==> src/rtl/pmod_arbiter_if.sv <==
// Wishbone slave bus between the management SoC and the PMOD-A arbiter.
interface pmod_arbiter_if;
  logic        wbs_cyc_i;
  logic        wbs_stb_i;
  logic        wbs_we_i;
  logic [3:0]  wbs_sel_i;
  logic [31:0] wbs_adr_i;
  logic [31:0] wbs_dat_i;
  logic [31:0] wbs_dat_o;
  logic        wbs_ack_o;

  modport master (
    output wbs_cyc_i, wbs_stb_i, wbs_we_i, wbs_sel_i, wbs_adr_i, wbs_dat_i,
    input  wbs_dat_o, wbs_ack_o
  );

  modport slave (
    input  wbs_cyc_i, wbs_stb_i, wbs_we_i, wbs_sel_i, wbs_adr_i, wbs_dat_i,
    output wbs_dat_o, wbs_ack_o
  );
endinterface

==> src/rtl/pmod_arbiter.sv <==
// Shares the PMOD-A pads between the J1 core and a Wishbone GPIO bank, with a
// tri-stated guard interval on every ownership handover.
module pmod_arbiter #(
  parameter int unsigned GUARD_CYCLES = 4,
  parameter int unsigned WIDTH        = 8
) (
  input  logic               boardClk,
  input  logic               reset,
  pmod_arbiter_if.slave      wb,
  input  logic [WIDTH-1:0]   j1_write,
  input  logic [WIDTH-1:0]   j1_writeEnable,
  output logic [WIDTH-1:0]   j1_read,
  input  logic [WIDTH-1:0]   pad_in,
  output logic [WIDTH-1:0]   pad_out,
  output logic [WIDTH-1:0]   pad_oeb,
  output logic               owner,
  output logic               busy
);

  localparam int unsigned CNT_W  = 4;
  localparam int unsigned DATA_W = 32;

  localparam logic [1:0] ADR_CTRL = 2'd0;
  localparam logic [1:0] ADR_OUT  = 2'd1;
  localparam logic [1:0] ADR_OEB  = 2'd2;
  localparam logic [1:0] ADR_IN   = 2'd3;

  typedef enum logic [1:0] {ST_J1, ST_GUARD, ST_WB} state_e;

  state_e             state_q, state_d;
  logic [CNT_W-1:0]   cnt_q, cnt_d;
  logic               owner_q, owner_d;
  logic               busy_q, busy_d;
  logic               req_q, req_d;
  logic [WIDTH-1:0]   out_q, out_d;
  logic [WIDTH-1:0]   oeb_q, oeb_d;
  logic [WIDTH-1:0]   sync1_q, sync2_q;
  logic               ack_q, ack_d;
  logic [DATA_W-1:0]  dat_q, dat_d;

  logic               bus_req_c;
  logic               bus_wr_c;
  logic [DATA_W-1:0]  rdata_c;
  logic               unused_bus_bits;

  assign unused_bus_bits = ^{wb.wbs_adr_i, wb.wbs_sel_i, wb.wbs_dat_i};

  // Register bank and single-cycle-ack Wishbone slave.
  always_comb begin
    bus_req_c = wb.wbs_cyc_i & wb.wbs_stb_i & ~ack_q;
    bus_wr_c  = bus_req_c & wb.wbs_we_i & wb.wbs_sel_i[0];
    rdata_c   = '0;
    req_d     = req_q;
    out_d     = out_q;
    oeb_d     = oeb_q;
    case (wb.wbs_adr_i[3:2])
      ADR_CTRL: rdata_c = DATA_W'({owner_q, busy_q, req_q});
      ADR_OUT:  rdata_c = DATA_W'(out_q);
      ADR_OEB:  rdata_c = DATA_W'(oeb_q);
      ADR_IN:   rdata_c = DATA_W'(sync2_q);
      default:  rdata_c = '0;
    endcase
    if (bus_wr_c) begin
      case (wb.wbs_adr_i[3:2])
        ADR_CTRL: req_d = wb.wbs_dat_i[0];
        ADR_OUT:  out_d = wb.wbs_dat_i[WIDTH-1:0];
        ADR_OEB:  oeb_d = wb.wbs_dat_i[WIDTH-1:0];
        default:  ;
      endcase
    end
    ack_d = bus_req_c;
    dat_d = (bus_req_c && !wb.wbs_we_i) ? rdata_c : dat_q;
  end

  // Ownership FSM; reacts to the request bit as it is being written so the
  // guard starts on the cycle right after the CTRL write.
  always_comb begin
    state_d = state_q;
    cnt_d   = cnt_q;
    owner_d = owner_q;
    case (state_q)
      ST_J1: begin
        if (req_d) begin
          state_d = ST_GUARD;
          cnt_d   = CNT_W'(GUARD_CYCLES - 1);
        end
      end
      ST_WB: begin
        if (!req_d) begin
          state_d = ST_GUARD;
          cnt_d   = CNT_W'(GUARD_CYCLES - 1);
        end
      end
      ST_GUARD: begin
        if (cnt_q == '0) begin
          state_d = req_d ? ST_WB : ST_J1;
          owner_d = req_d;
        end else begin
          cnt_d = cnt_q - CNT_W'(1);
        end
      end
      default: state_d = ST_J1;
    endcase
    busy_d = (state_d == ST_GUARD);
  end

  always_ff @(posedge boardClk) begin
    if (!reset) begin
      state_q <= ST_J1;
      cnt_q   <= '0;
      owner_q <= 1'b0;
      busy_q  <= 1'b0;
      req_q   <= 1'b0;
      out_q   <= '0;
      oeb_q   <= '1;
      sync1_q <= '0;
      sync2_q <= '0;
      ack_q   <= 1'b0;
      dat_q   <= '0;
    end else begin
      state_q <= state_d;
      cnt_q   <= cnt_d;
      owner_q <= owner_d;
      busy_q  <= busy_d;
      req_q   <= req_d;
      out_q   <= out_d;
      oeb_q   <= oeb_d;
      sync1_q <= pad_in;
      sync2_q <= sync1_q;
      ack_q   <= ack_d;
      dat_q   <= dat_d;
    end
  end

  // Pad mux: nobody drives while a handover is in progress.
  always_comb begin
    pad_out = '0;
    pad_oeb = '1;
    case (state_q)
      ST_J1: begin
        pad_out = j1_write;
        pad_oeb = j1_writeEnable;
      end
      ST_WB: begin
        pad_out = out_q;
        pad_oeb = oeb_q;
      end
      default: ;
    endcase
  end

  assign j1_read      = pad_in;
  assign owner        = owner_q;
  assign busy         = busy_q;
  assign wb.wbs_ack_o = ack_q;
  assign wb.wbs_dat_o = dat_q;

endmodule

==> src/flat_wrapper.sv <==
// flat-port wrapper written by rule: the top's interface ports become plain ports
module pmod_arbiter_flat 
#(
  parameter int unsigned GUARD_CYCLES = 4,
  parameter int unsigned WIDTH        = 8
)
  (boardClk, reset, j1_write, j1_writeEnable, j1_read, pad_in, pad_out, pad_oeb, owner, busy, wb_wbs_cyc_i, wb_wbs_stb_i, wb_wbs_we_i, wb_wbs_sel_i, wb_wbs_adr_i, wb_wbs_dat_i, wb_wbs_dat_o, wb_wbs_ack_o);
  pmod_arbiter_if wb_i ();
  input  logic boardClk;
  input  logic reset;
  input  logic [WIDTH-1:0] j1_write;
  input  logic [WIDTH-1:0] j1_writeEnable;
  output logic [WIDTH-1:0] j1_read;
  input  logic [WIDTH-1:0] pad_in;
  output logic [WIDTH-1:0] pad_out;
  output logic [WIDTH-1:0] pad_oeb;
  output logic owner;
  output logic busy;
  input wire logic [$bits(wb_i.wbs_cyc_i)-1:0] wb_wbs_cyc_i;
  input wire logic [$bits(wb_i.wbs_stb_i)-1:0] wb_wbs_stb_i;
  input wire logic [$bits(wb_i.wbs_we_i)-1:0] wb_wbs_we_i;
  input wire logic [$bits(wb_i.wbs_sel_i)-1:0] wb_wbs_sel_i;
  input wire logic [$bits(wb_i.wbs_adr_i)-1:0] wb_wbs_adr_i;
  input wire logic [$bits(wb_i.wbs_dat_i)-1:0] wb_wbs_dat_i;
  output wire logic [$bits(wb_i.wbs_dat_o)-1:0] wb_wbs_dat_o;
  output wire logic [$bits(wb_i.wbs_ack_o)-1:0] wb_wbs_ack_o;
  assign wb_i.wbs_cyc_i = wb_wbs_cyc_i;
  assign wb_i.wbs_stb_i = wb_wbs_stb_i;
  assign wb_i.wbs_we_i = wb_wbs_we_i;
  assign wb_i.wbs_sel_i = wb_wbs_sel_i;
  assign wb_i.wbs_adr_i = wb_wbs_adr_i;
  assign wb_i.wbs_dat_i = wb_wbs_dat_i;
  assign wb_wbs_dat_o = wb_i.wbs_dat_o;
  assign wb_wbs_ack_o = wb_i.wbs_ack_o;
  pmod_arbiter #(.GUARD_CYCLES(GUARD_CYCLES), .WIDTH(WIDTH)) u_core (.boardClk(boardClk), .reset(reset), .wb(wb_i), .j1_write(j1_write), .j1_writeEnable(j1_writeEnable), .j1_read(j1_read), .pad_in(pad_in), .pad_out(pad_out), .pad_oeb(pad_oeb), .owner(owner), .busy(busy));
endmodule
==> config.mk <==
export PLATFORM = ihp-sg13g2
export DESIGN_NAME = pmod_arbiter_flat
export DESIGN_NICKNAME = d
export VERILOG_FILES = /design/src/rtl/pmod_arbiter_if.sv /design/src/rtl/pmod_arbiter.sv /design/src/flat_wrapper.sv
export SDC_FILE = /design/constraint.sdc
export NUM_CORES = 1
export LEC_CHECK = 0
export BUFFER_PORTS_ARGS = -buffer_cell sg13g2_buf_2
export CORE_ASPECT_RATIO = 0.6
export CORE_MARGIN = 17
export CORE_UTILIZATION = 47
export CTS_CLUSTER_DIAMETER = 100
export DETAILED_ROUTE_END_ITERATION = 10
export PLACE_DENSITY_LB_ADDON = 0.08
export SLEW_MARGIN = 20
export SYNTH_ARGS = -nofsm -noshare
export SYNTH_HDL_FRONTEND = slang
export SYNTH_SLANG_ARGS = --single-unit
==> constraint.sdc <==
create_clock -name boardClk -period 1.5 [get_ports boardClk]
set_input_delay 0.3 -clock boardClk [delete_from_list [all_inputs] [get_ports boardClk]]
set_output_delay 0.3 -clock boardClk [all_outputs]
set_load 0.02 [all_outputs]
==> results_dict.tcl, run 1 <==
set metrics [dict create \
    status "complete, no violations" \
    yosys.cell_types.count 27 \
    clk_pin_slew_ns 0.05 \
    wl_metal3_um 4400 \
    slew_viol_final 0 \
    rsz0062_at_grt "false" \
    required_ns 1.20 \
    fill_cells 575 \
    grt.total_usage_pct 7.23 \
    cts_made_buffers 9 \
    combPwrFrac_pct 9.2 \
    worstMarginPinSlew_ns 0.283 \
    vias_per_cell 4.76 \
    ys_seq_area_share_pct 50.7 \
    grt_first_pass_wirelength_um 14500 \
    internal_power_mw 2.10 \
    die_h_um 112 \
    fmax_mhz 735 \
    rows 20 \
    finClkSkew_ns 0.00844 \
    postCtsSetupBuffers 0 \
    path_max_fanout 8 \
    fin_crit_ns 1.36 \
    final_area_mm2 0.00590 \
    postLayoutCoreUtil_pct 60.4 \
    grt_pass1_vias 2204 \
    fin_nets 523 \
    dieWidth_um 164 \
    synth-seq-cells 49 \
    synth_ff_type "dfrbpq_1" \
    p_sw_share_pct 17.6 \
    worstSetupEndpointType "output port" \
    grt_max_degree 9 \
    leakagePower_nw 258 \
    drv_fanout 0 \
    root_buffer "buf_4" \
    gr-total-overflow 0 \
    dieArea_mm2 0.0183 \
    taps 0 \
    io-pin-count 156 \
    final_antenna_net_count 0 \
    pwr-share-seq_pct 69.8 \
    cp-start-kind "flop" \
    worstPathArrival_ns 1.06 \
    coreArea_mm2 0.00976 \
    drt_iter0_drc 133 \
    p_switching_uw 448 \
    synth_top_area_share_pct 50.7 \
    ys_warn_count 1 \
    fin_crit_sh_pct 90.7 \
    syn_area_per_cell_um2 16.1 \
    diodes 0 \
    metal4WireLength_um 48 \
    max_slew_margin_pct 88.7 \
    clock_latency_ns 0.24 \
    antenna_found_initial 0 \
    h-tree-depth 3 \
    placed_cell_area_mm2 0.00572 \
    power.density_mw_per_mm2 432 \
    hpwl_um 7830 \
    cts-hold-fix-buffers 0 \
    ys_top_cells_by_area "dfrbpq_1 (51%), nand2_1 (7.2%), buf_1 (6.4%), mux2_1 (5.7%), a21oi_1 (4.4%)" \
    wl_metal2_um 5140 \
    wl_per_cell_um 22.3 \
    maxCapViolCount 0 \
    synth_area_mm2 0.00473 \
    start_util_pct 48.5 \
    portBuffers 74 \
    hold_viol 0 \
    pwr-share-clk_pct 21.1 \
    path_class "flop to output port" \
    finalSetupViolCount 0 \
    setup-tns-final_ns 0 \
    postSynthCellCount 294 \
    wirelength_um 9590 \
    firstDrtPassIters 4 \
    vias 2051 \
    hold_slack_ns 0.219 \
    post-route-drc-count 0 \
    drive_gt1_share_pct 21.1 \
    clkSinkCount 49 \
    hold_class "input pin to flop" \
    synth_area_leader_cell "dfrbpq_1" \
    p_total_mw 2.55 \
    cts_tree "built" \
    vdd.ir_drop.worst_uv 8870 \
    place_congestion 0.503 \
    area_growth_pct 24.6 \
    clockBufferDepth 2 \
]
[area by class of cell]
cell class / count / area, um^2 / area share (%)
flip-flops and latches: 49 / 2400 / 40.7
multi-input cells: 192 / 1930 / 32.7
repair buffers: 98 / 853 / 14.5
tie cells: 73 / 530 / 8.98
clock buffers: 9 / 131 / 2.22
clock inverters: 7 / 38.1 / 0.646
inverters: 3 / 16.3 / 0.277
[registers in the layout, indices dropped and copies added (netlist names)]
name and count:
u_core.wb.wbs_ack_o 1, u_core.busy 1, u_core.state_q 1, u_core.req_q 1, u_core.sync2_q 8, u_core.sync1_q 8
u_core.wb.wbs_dat_o 8, u_core.owner 1, u_core.cnt_q 4, u_core.oeb_q 8, u_core.out_q 8
[synth_stat cells (5+ instances only)]
cell type / instances
o21ai_1: 10
and2_1: 20
nand3_1: 9
or2_1: 9
nor2b_1: 5
a21oi_1: 23
nand2_1: 47
nor2_1: 15
mux2_1: 15
dfrbpq_1: 49
nand2b_1: 18
buf_1: 42
a22oi_1: 5
[logic make-up after synthesis]
| logic type | after synthesis | share of synthesized area [%] |
|---|---|---|
| other | 2 | 0.307 |
| buffers and inverters | 51 | 8.28 |
| multiplexers | 20 | 9.01 |
| AO/OA/AOI/OAI | 38 | 7.47 |
| AND/OR/NAND/NOR | 134 | 24.2 |
| flip-flops | 49 | 50.7 |
[placed cells by master, fill, tap and decap left out]
master / synthesis / routed
buf_2: 3 / 74
nor4_1: 1 / 1
or3_1: 1 / 1
nor2b_1: 5 / 5
nor4_2: 2 / 2
and2_1: 20 / 20
tiehi: 1 / 49
nor3_1: 3 / 3
o21ai_1: 10 / 10
nor2b_2: 1 / 1
nand2_1: 47 / 47
buf_4: 3 / 10
and2_2: 1 / 1
mux2_2: 2 / 2
nand3_1: 9 / 9
mux2_1: 15 / 15
dfrbpq_1: 49 / 48
a21oi_1: 23 / 23
a22oi_1: 5 / 5
tielo: 1 / 24
nand3b_1: 2 / 2
nand2b_1: 18 / 18
dfrbpq_2: 0 / 1
buf_1: 42 / 23
nor2_1: 15 / 15
inv_1: 3 / 10
or2_1: 9 / 9
mux4_1: 3 / 3
[per-stage QoR]
step | std cells | setup slack (ns)
floorplan | 365 | 0.273
global placement | 415 | 0.00548
detailed placement | 415 | -0.0142
CTS | 431 | 0.0124
global route | 431 | 0.0252
finish | 431 | 0.139
[per-layer routing]
| layer | global-route usage [%] | vias up | part of all wire, % |
|---|---|---|---|
| Metal1 | - | 1169 | - |
| Metal2 | 17.1 | 861 | 54 |
| Metal3 | 12.3 | 18 | 46 |
| Metal4 | 0 | 3 | 0.50 |
| Metal5 | 0 | - | 0.073 |
[path summary, 6_finish.rpt]
check                                       from                      endpoint  slack [ns]  cells after the start
setup / recovery    u_core.state_q[1]$_SDFF_PN0_                    pad_out[5]        0.14                      5
hold / removal                         pad_in[6]  u_core.sync1_q[6]$_SDFF_PN0_        0.22                      2
setup reg to reg  u_core.wb.wbs_ack_o$_SDFF_PN0_        u_core.busy$_SDFF_PN0_        0.15                      6
hold reg to reg     u_core.sync1_q[4]$_SDFF_PN0_  u_core.sync2_q[4]$_SDFF_PN0_        0.26                      1
[timing repair]
action                                  in CTS  in global routing
hold endpoints to repair                     0                  0
endpoints found under the setup margin       0                 10
resized for setup                            0                  2
[critical path, stage by stage (launching register included)]
cell	delay, ns
dfrbpq_2	0.25
buf_4	0.16
buf_1	0.15
nand2_1	0.08
a21oi_1	0.08
buf_2	0.12
[power by group through the flow]
stage / logic [mW] / registers (mW) / clock network [mW]
floorplan: 0.155 / 1.80 / 0
global placement: 0.227 / 1.80 / 0
detailed placement: 0.230 / 1.80 / 0
CTS: 0.230 / 1.78 / 0.551
global route: 0.255 / 1.78 / 0.600
finish: 0.233 / 1.78 / 0.537
(Power assumes the default switching activity.)
==> inputs of run 2 (changes only) <==
CORE_ASPECT_RATIO = not set   (was 0.6)
==> run 2 against run 1 <==
Clock power fell by 2%. Setup slack better by 0.017 ns. Combinational power hardly changed. Global-route usage shrank 0.22 points. Critical path depth stayed put. Count of clock-buffer cells in the layout did not move. Routed wire length decreased by 4.6%. First-iteration DRC count shrank 9.8%. Critical path type unchanged. Die area is 1.2% lower. Register-to-register slack improved by 0.13 ns. Design area decreased by 0.65%. Via count barely moved.
==> results_dict.tcl, run 2 (synthesis results as in run 1) <==
set metrics [dict create \
    wl_per_cell_um 21.5 \
    grt_first_pass_wirelength_um 14000 \
    clkSinkCount 49 \
    dieWidth_um 134 \
    fin_nets 518 \
    required_ns 1.20 \
    vdd.ir_drop.worst_uv 4210 \
    drt_iter0_drc 120 \
    final_area_mm2 0.00586 \
    path_cells "buf_2 -> buf_1 -> nand2_1 -> a21oi_1 -> buf_2" \
    fin_crit_sh_pct 89.6 \
    finalSetupViolCount 0 \
    leakagePower_nw 264 \
    status "complete, no violations" \
    cpMostUsedCell "buf_2" \
    power.density_mw_per_mm2 432 \
    grt_pass1_vias 2108 \
    max_slew_margin_pct 90.1 \
    wl_metal2_um 5030 \
    hold_viol 0 \
    cp-start-kind "flop" \
    setup_ws_ns 0.156 \
    hpwl_um 7500 \
    drv_fanout 0 \
    critPathMaxStageDelay_ns 0.25 \
    crit_buf_inv 3 \
    io-pin-count 156 \
    cts_tree "built" \
    layoutNonFillerInstCount 426 \
    path_class "flop to output port" \
    fmax_mhz 744 \
    coreArea_mm2 0.00981 \
    p_total_mw 2.53 \
    die_h_um 134 \
    hold_class "input pin to flop" \
    final_antenna_net_count 0 \
    grt_max_degree 9 \
    worstPathArrival_ns 1.04 \
    cts-hold-fix-buffers 0 \
    cp_top_family "buffers and inverters" \
    clockBufferDepth 2 \
    root_buffer "buf_4" \
    start_util_pct 48.2 \
    fin_crit_ns 1.34 \
    diodes 0 \
    hold_slack_ns 0.226 \
    finClkSkew_ns 0.00525 \
    wirelength_um 9150 \
    clock_latency_ns 0.23 \
    rows 26 \
    place_inst 410 \
    slew_viol_final 0 \
    most-common-layout-cells "buf_2 (77), tiehi (49), dfrbpq_1 (48)" \
    wl_metal3_um 3930 \
    rsz0062_at_grt "false" \
    placed_cell_area_mm2 0.00568 \
    place_congestion 0.540 \
    metal4WireLength_um 196 \
    path_max_fanout 7 \
    gr-total-overflow 0 \
    worstMarginPinSlew_ns 0.248 \
    vias 2050 \
    cts_made_buffers 9 \
    grt.total_usage_pct 7.01 \
    dieArea_mm2 0.0181 \
    postLayoutCoreUtil_pct 59.7 \
    setup-tns-final_ns 0 \
    portBuffers 74 \
    h-tree-depth 3 \
    maxCapViolCount 0 \
    final_common_cell "buf_2" \
    drive_gt1_share_pct 21.8 \
    firstDrtPassIters 4 \
    area_growth_pct 23.8 \
    worstSetupEndpointType "output port" \
    slowest_stage "dfrbpq_2" \
    post-route-drc-count 0 \
    antenna_found_initial 0 \
    taps 0 \
    vias_per_cell 4.81 \
    dp_slack_ns 0.111 \
    clk_pin_slew_ns 0.05 \
]
## run 2: cell types whose count changed in the layout (fill, tap and decap cells not counted)
cell   before  now
buf_1      23   16
buf_2      74   77
buf_4      10    9
## run 2: layout make-up
cell class                 instances  area, um^2
multi-input combinational        192        1930
clock inverter                     7        38.1
tie                               73         530
inverter                           3        16.3
clock buffer                       9         131
fill                             575        3950
timing repair buffer              93         815
sequential                        49        2400
## run 2: path summary, 6_finish.rpt
path / slack, ns / to / start / depth (start not counted)
setup / recovery: 0.16 / pad_out[1] / u_core.state_q[1]$_SDFF_PN0_ / 5
hold / removal: 0.23 / u_core.sync1_q[2]$_SDFF_PN0_ / pad_in[2] / 2
setup reg to reg: 0.28 / u_core.cnt_q[0]$_SDFFE_PN0P_ / u_core.wb.wbs_ack_o$_SDFF_PN0_ / 5
hold reg to reg: 0.26 / u_core.sync2_q[7]$_SDFF_PN0_ / u_core.sync1_q[7]$_SDFF_PN0_ / 1
## run 2: report_power, final
part	internal (mW)	switching, mW	total, mW
Sequential	1.77	0.00930	1.78
Clock	0.235	0.288	0.524
Combinational	0.0949	0.136	0.231
## run 2: timing repair
item | in CTS | in global routing
setup endpoints to repair | 0 | 11
resized for setup | 0 | 3
setup buffers | 0 | 0
endpoints found under the hold margin | 0 | 0
## run 2: routing by layer
metal,vias to the layer above,global-route usage (%),part of all wire [%]
Metal3,29,10.3,43
Metal1,1162,-,-
Metal5,-,0,0
Metal2,859,18.7,55
Metal4,0,0,2.1
==> inputs of run 3 (changes only) <==
CELL_PAD_IN_SITES_DETAIL_PLACEMENT = 0   (was not set)
CELL_PAD_IN_SITES_GLOBAL_PLACEMENT = 2   (was not set)
CORE_UTILIZATION = 28   (was 47)
GPL_TIMING_DRIVEN = 0   (was not set)
==> run 3 against run 2 <==
Routed wire length increased by 20%. Power up 1.8%. Non-clock buffer count is 43 higher. Setup slack worse by 0.076 ns. Critical path depth rose by 3. First-iteration DRC count shrank 45%. Maximum frequency decreased by 5.4%. Largest power group unchanged. Highest routed layer unchanged. Hold slack lost 0.0089 ns.
==> results_dict.tcl, run 3 (synthesis results as in run 1) <==
set metrics [dict create \
    worstHoldStart "pad_in[6]" \
    slew_viol_final 0 \
    path_max_fanout 8 \
    grt_pass1_vias 2328 \
    worstMarginPinSlew_ns 0.353 \
    final_common_cell "buf_2" \
    rrSetupSlack_ns 0.14 \
    grt.total_usage_pct 5.63 \
    wl_metal3_um 5060 \
    clkSinkCount 49 \
    rows 33 \
    place_congestion 0.491 \
    drv_fanout 0 \
    clk_pin_slew_ns 0.05 \
    p_total_mw 2.58 \
    grt_max_degree 9 \
    required_ns 1.62 \
    hold_viol 0 \
    grt_first_pass_wirelength_um 16300 \
    hold_slack_ns 0.218 \
    wl_metal2_um 5760 \
    metal4WireLength_um 124 \
    diodes 0 \
    hpwl_um 8890 \
    drive_gt1_share_pct 22.2 \
    wirelength_um 10900 \
    cp-start-kind "input pin" \
    start_util_pct 29.3 \
    firstDrtPassIters 4 \
    vdd.ir_drop.worst_uv 4200 \
    clockBufferDepth 2 \
    worstSetupEndpointType "flop" \
    finClkSkew_ns 0.00508 \
    io-pin-count 156 \
    portBuffers 74 \
    dieWidth_um 164 \
    h-tree-depth 3 \
    drt_iter0_drc 66 \
    fin_crit_sh_pct 94.7 \
    max_slew_margin_pct 85.9 \
    wl_per_cell_um 23.3 \
    status "complete, no violations" \
    min_to "u_core.sync1_q[6]$_SDFF_PN0_" \
    whs_path_depth 2 \
    maxCapViolCount 0 \
    vias 2199 \
    taps 0 \
    power.density_mw_per_mm2 410 \
    fin_crit_ns 1.42 \
    dieArea_mm2 0.0269 \
    die_h_um 164 \
    antenna_found_initial 0 \
    coreArea_mm2 0.0162 \
    most-common-layout-cells "buf_2 (78), buf_1 (49), dfrbpq_1 (49), tiehi (49), nand2_1 (46)" \
    fin_nets 561 \
    reg2regPathDepth 7 \
    root_buffer "buf_4" \
    finalSetupViolCount 0 \
    area_growth_pct 32.7 \
    gr-total-overflow 0 \
    worstPathArrival_ns 1.54 \
    clock_latency_ns 0.24 \
    final_antenna_net_count 0 \
    fmax_mhz 704 \
    path_class "input pin to flop" \
    cts_made_buffers 9 \
    r2r_end "u_core.out_q[5]$_SDFFE_PN0P_" \
    r2r-start "u_core.wb.wbs_ack_o$_SDFF_PN0_" \
    post-route-drc-count 0 \
    rsz0062_at_grt "false" \
    cts_tree "built" \
    leakagePower_nw 637 \
    vias_per_cell 4.69 \
    hold_class "input pin to flop" \
]
## run 3: cell type report
| class | count | area [um^2] |
|---|---|---|
| Timing Repair Buffer | 88 | 836 |
| Multi-Input combinational cell | 192 | 1940 |
| Tie cell | 73 | 530 |
| Inverter | 3 | 16.3 |
| Clock inverter | 7 | 38.1 |
| Clock buffer | 9 | 131 |
| Sequential cell | 49 | 2400 |
| Buffer | 48 | 394 |
| Fill cell | 1078 | 9880 |
## run 3: power by group
part	total (mW)	switching (mW)	internal, mW
combinational	0.260	0.146	0.114
sequential	1.78	0.00869	1.77
clock	0.542	0.306	0.235
total	2.58	0.461	2.12
## run 3: metal layers
metal,GRT usage (%),part of all wire (%)
Metal2,13.5,53
Metal3,9.41,46
Metal4,0,1.1
Metal5,0,0
## run 3: how the worst max path moves through the flow
| stage | start | cells after the start | end | slack [ns] |
|---|---|---|---|---|
| 3_5_place_dp | wb_wbs_adr_i[3] | 7 | u_core.oeb_q[7]$_SDFFE_PN1P_ | -0.19 |
| 4_1_cts | u_core.busy$_SDFF_PN0_ | 6 | pad_oeb[6] | 0.02 |
| 2_1_floorplan | wb_wbs_cyc_i | 6 | u_core.cnt_q[0]$_SDFFE_PN0P_ | 0.27 |
| 3_3_place_gp | wb_wbs_cyc_i | 7 | u_core.cnt_q[0]$_SDFFE_PN0P_ | -0.01 |
| 5_1_grt | u_core.wb.wbs_ack_o$_SDFF_PN0_ | 7 | u_core.out_q[2]$_SDFFE_PN0P_ | 0.0007 |
| 6_report | wb_wbs_adr_i[3] | 8 | u_core.oeb_q[5]$_SDFFE_PN1P_ | 0.08 |
## run 3: repair_timing
action                                  4_1_cts  5_1_grt
setup buffers                                 0        0
endpoints found under the setup margin       11       18
resized for setup                            11        7
hold buffers                                  0        0
## run 3: metrics by stage
step,instance area (um^2),instances,TNS [ns],utilization (%),setup WS (ns)
after floorplan,5250,365,0,-,0.273
after global placement,5920,439,-0.0120,36.6,-0.0120
after detailed placement,6020,453,-1.81,37.3,-0.192
after CTS,6240,469,0,38.6,0.0235
after global routing,6280,469,0,38.9,0.000702
final,6280,469,0,38.9,0.0793
## run 3: critical path, cell delays in order
cell,delay (ns)
buf_2,0.07
buf_4,0.10
buf_1,0.25
nor2b_2,0.30
and2_1,0.13
buf_1,0.21
nand2_1,0.12
nand3_1,0.05
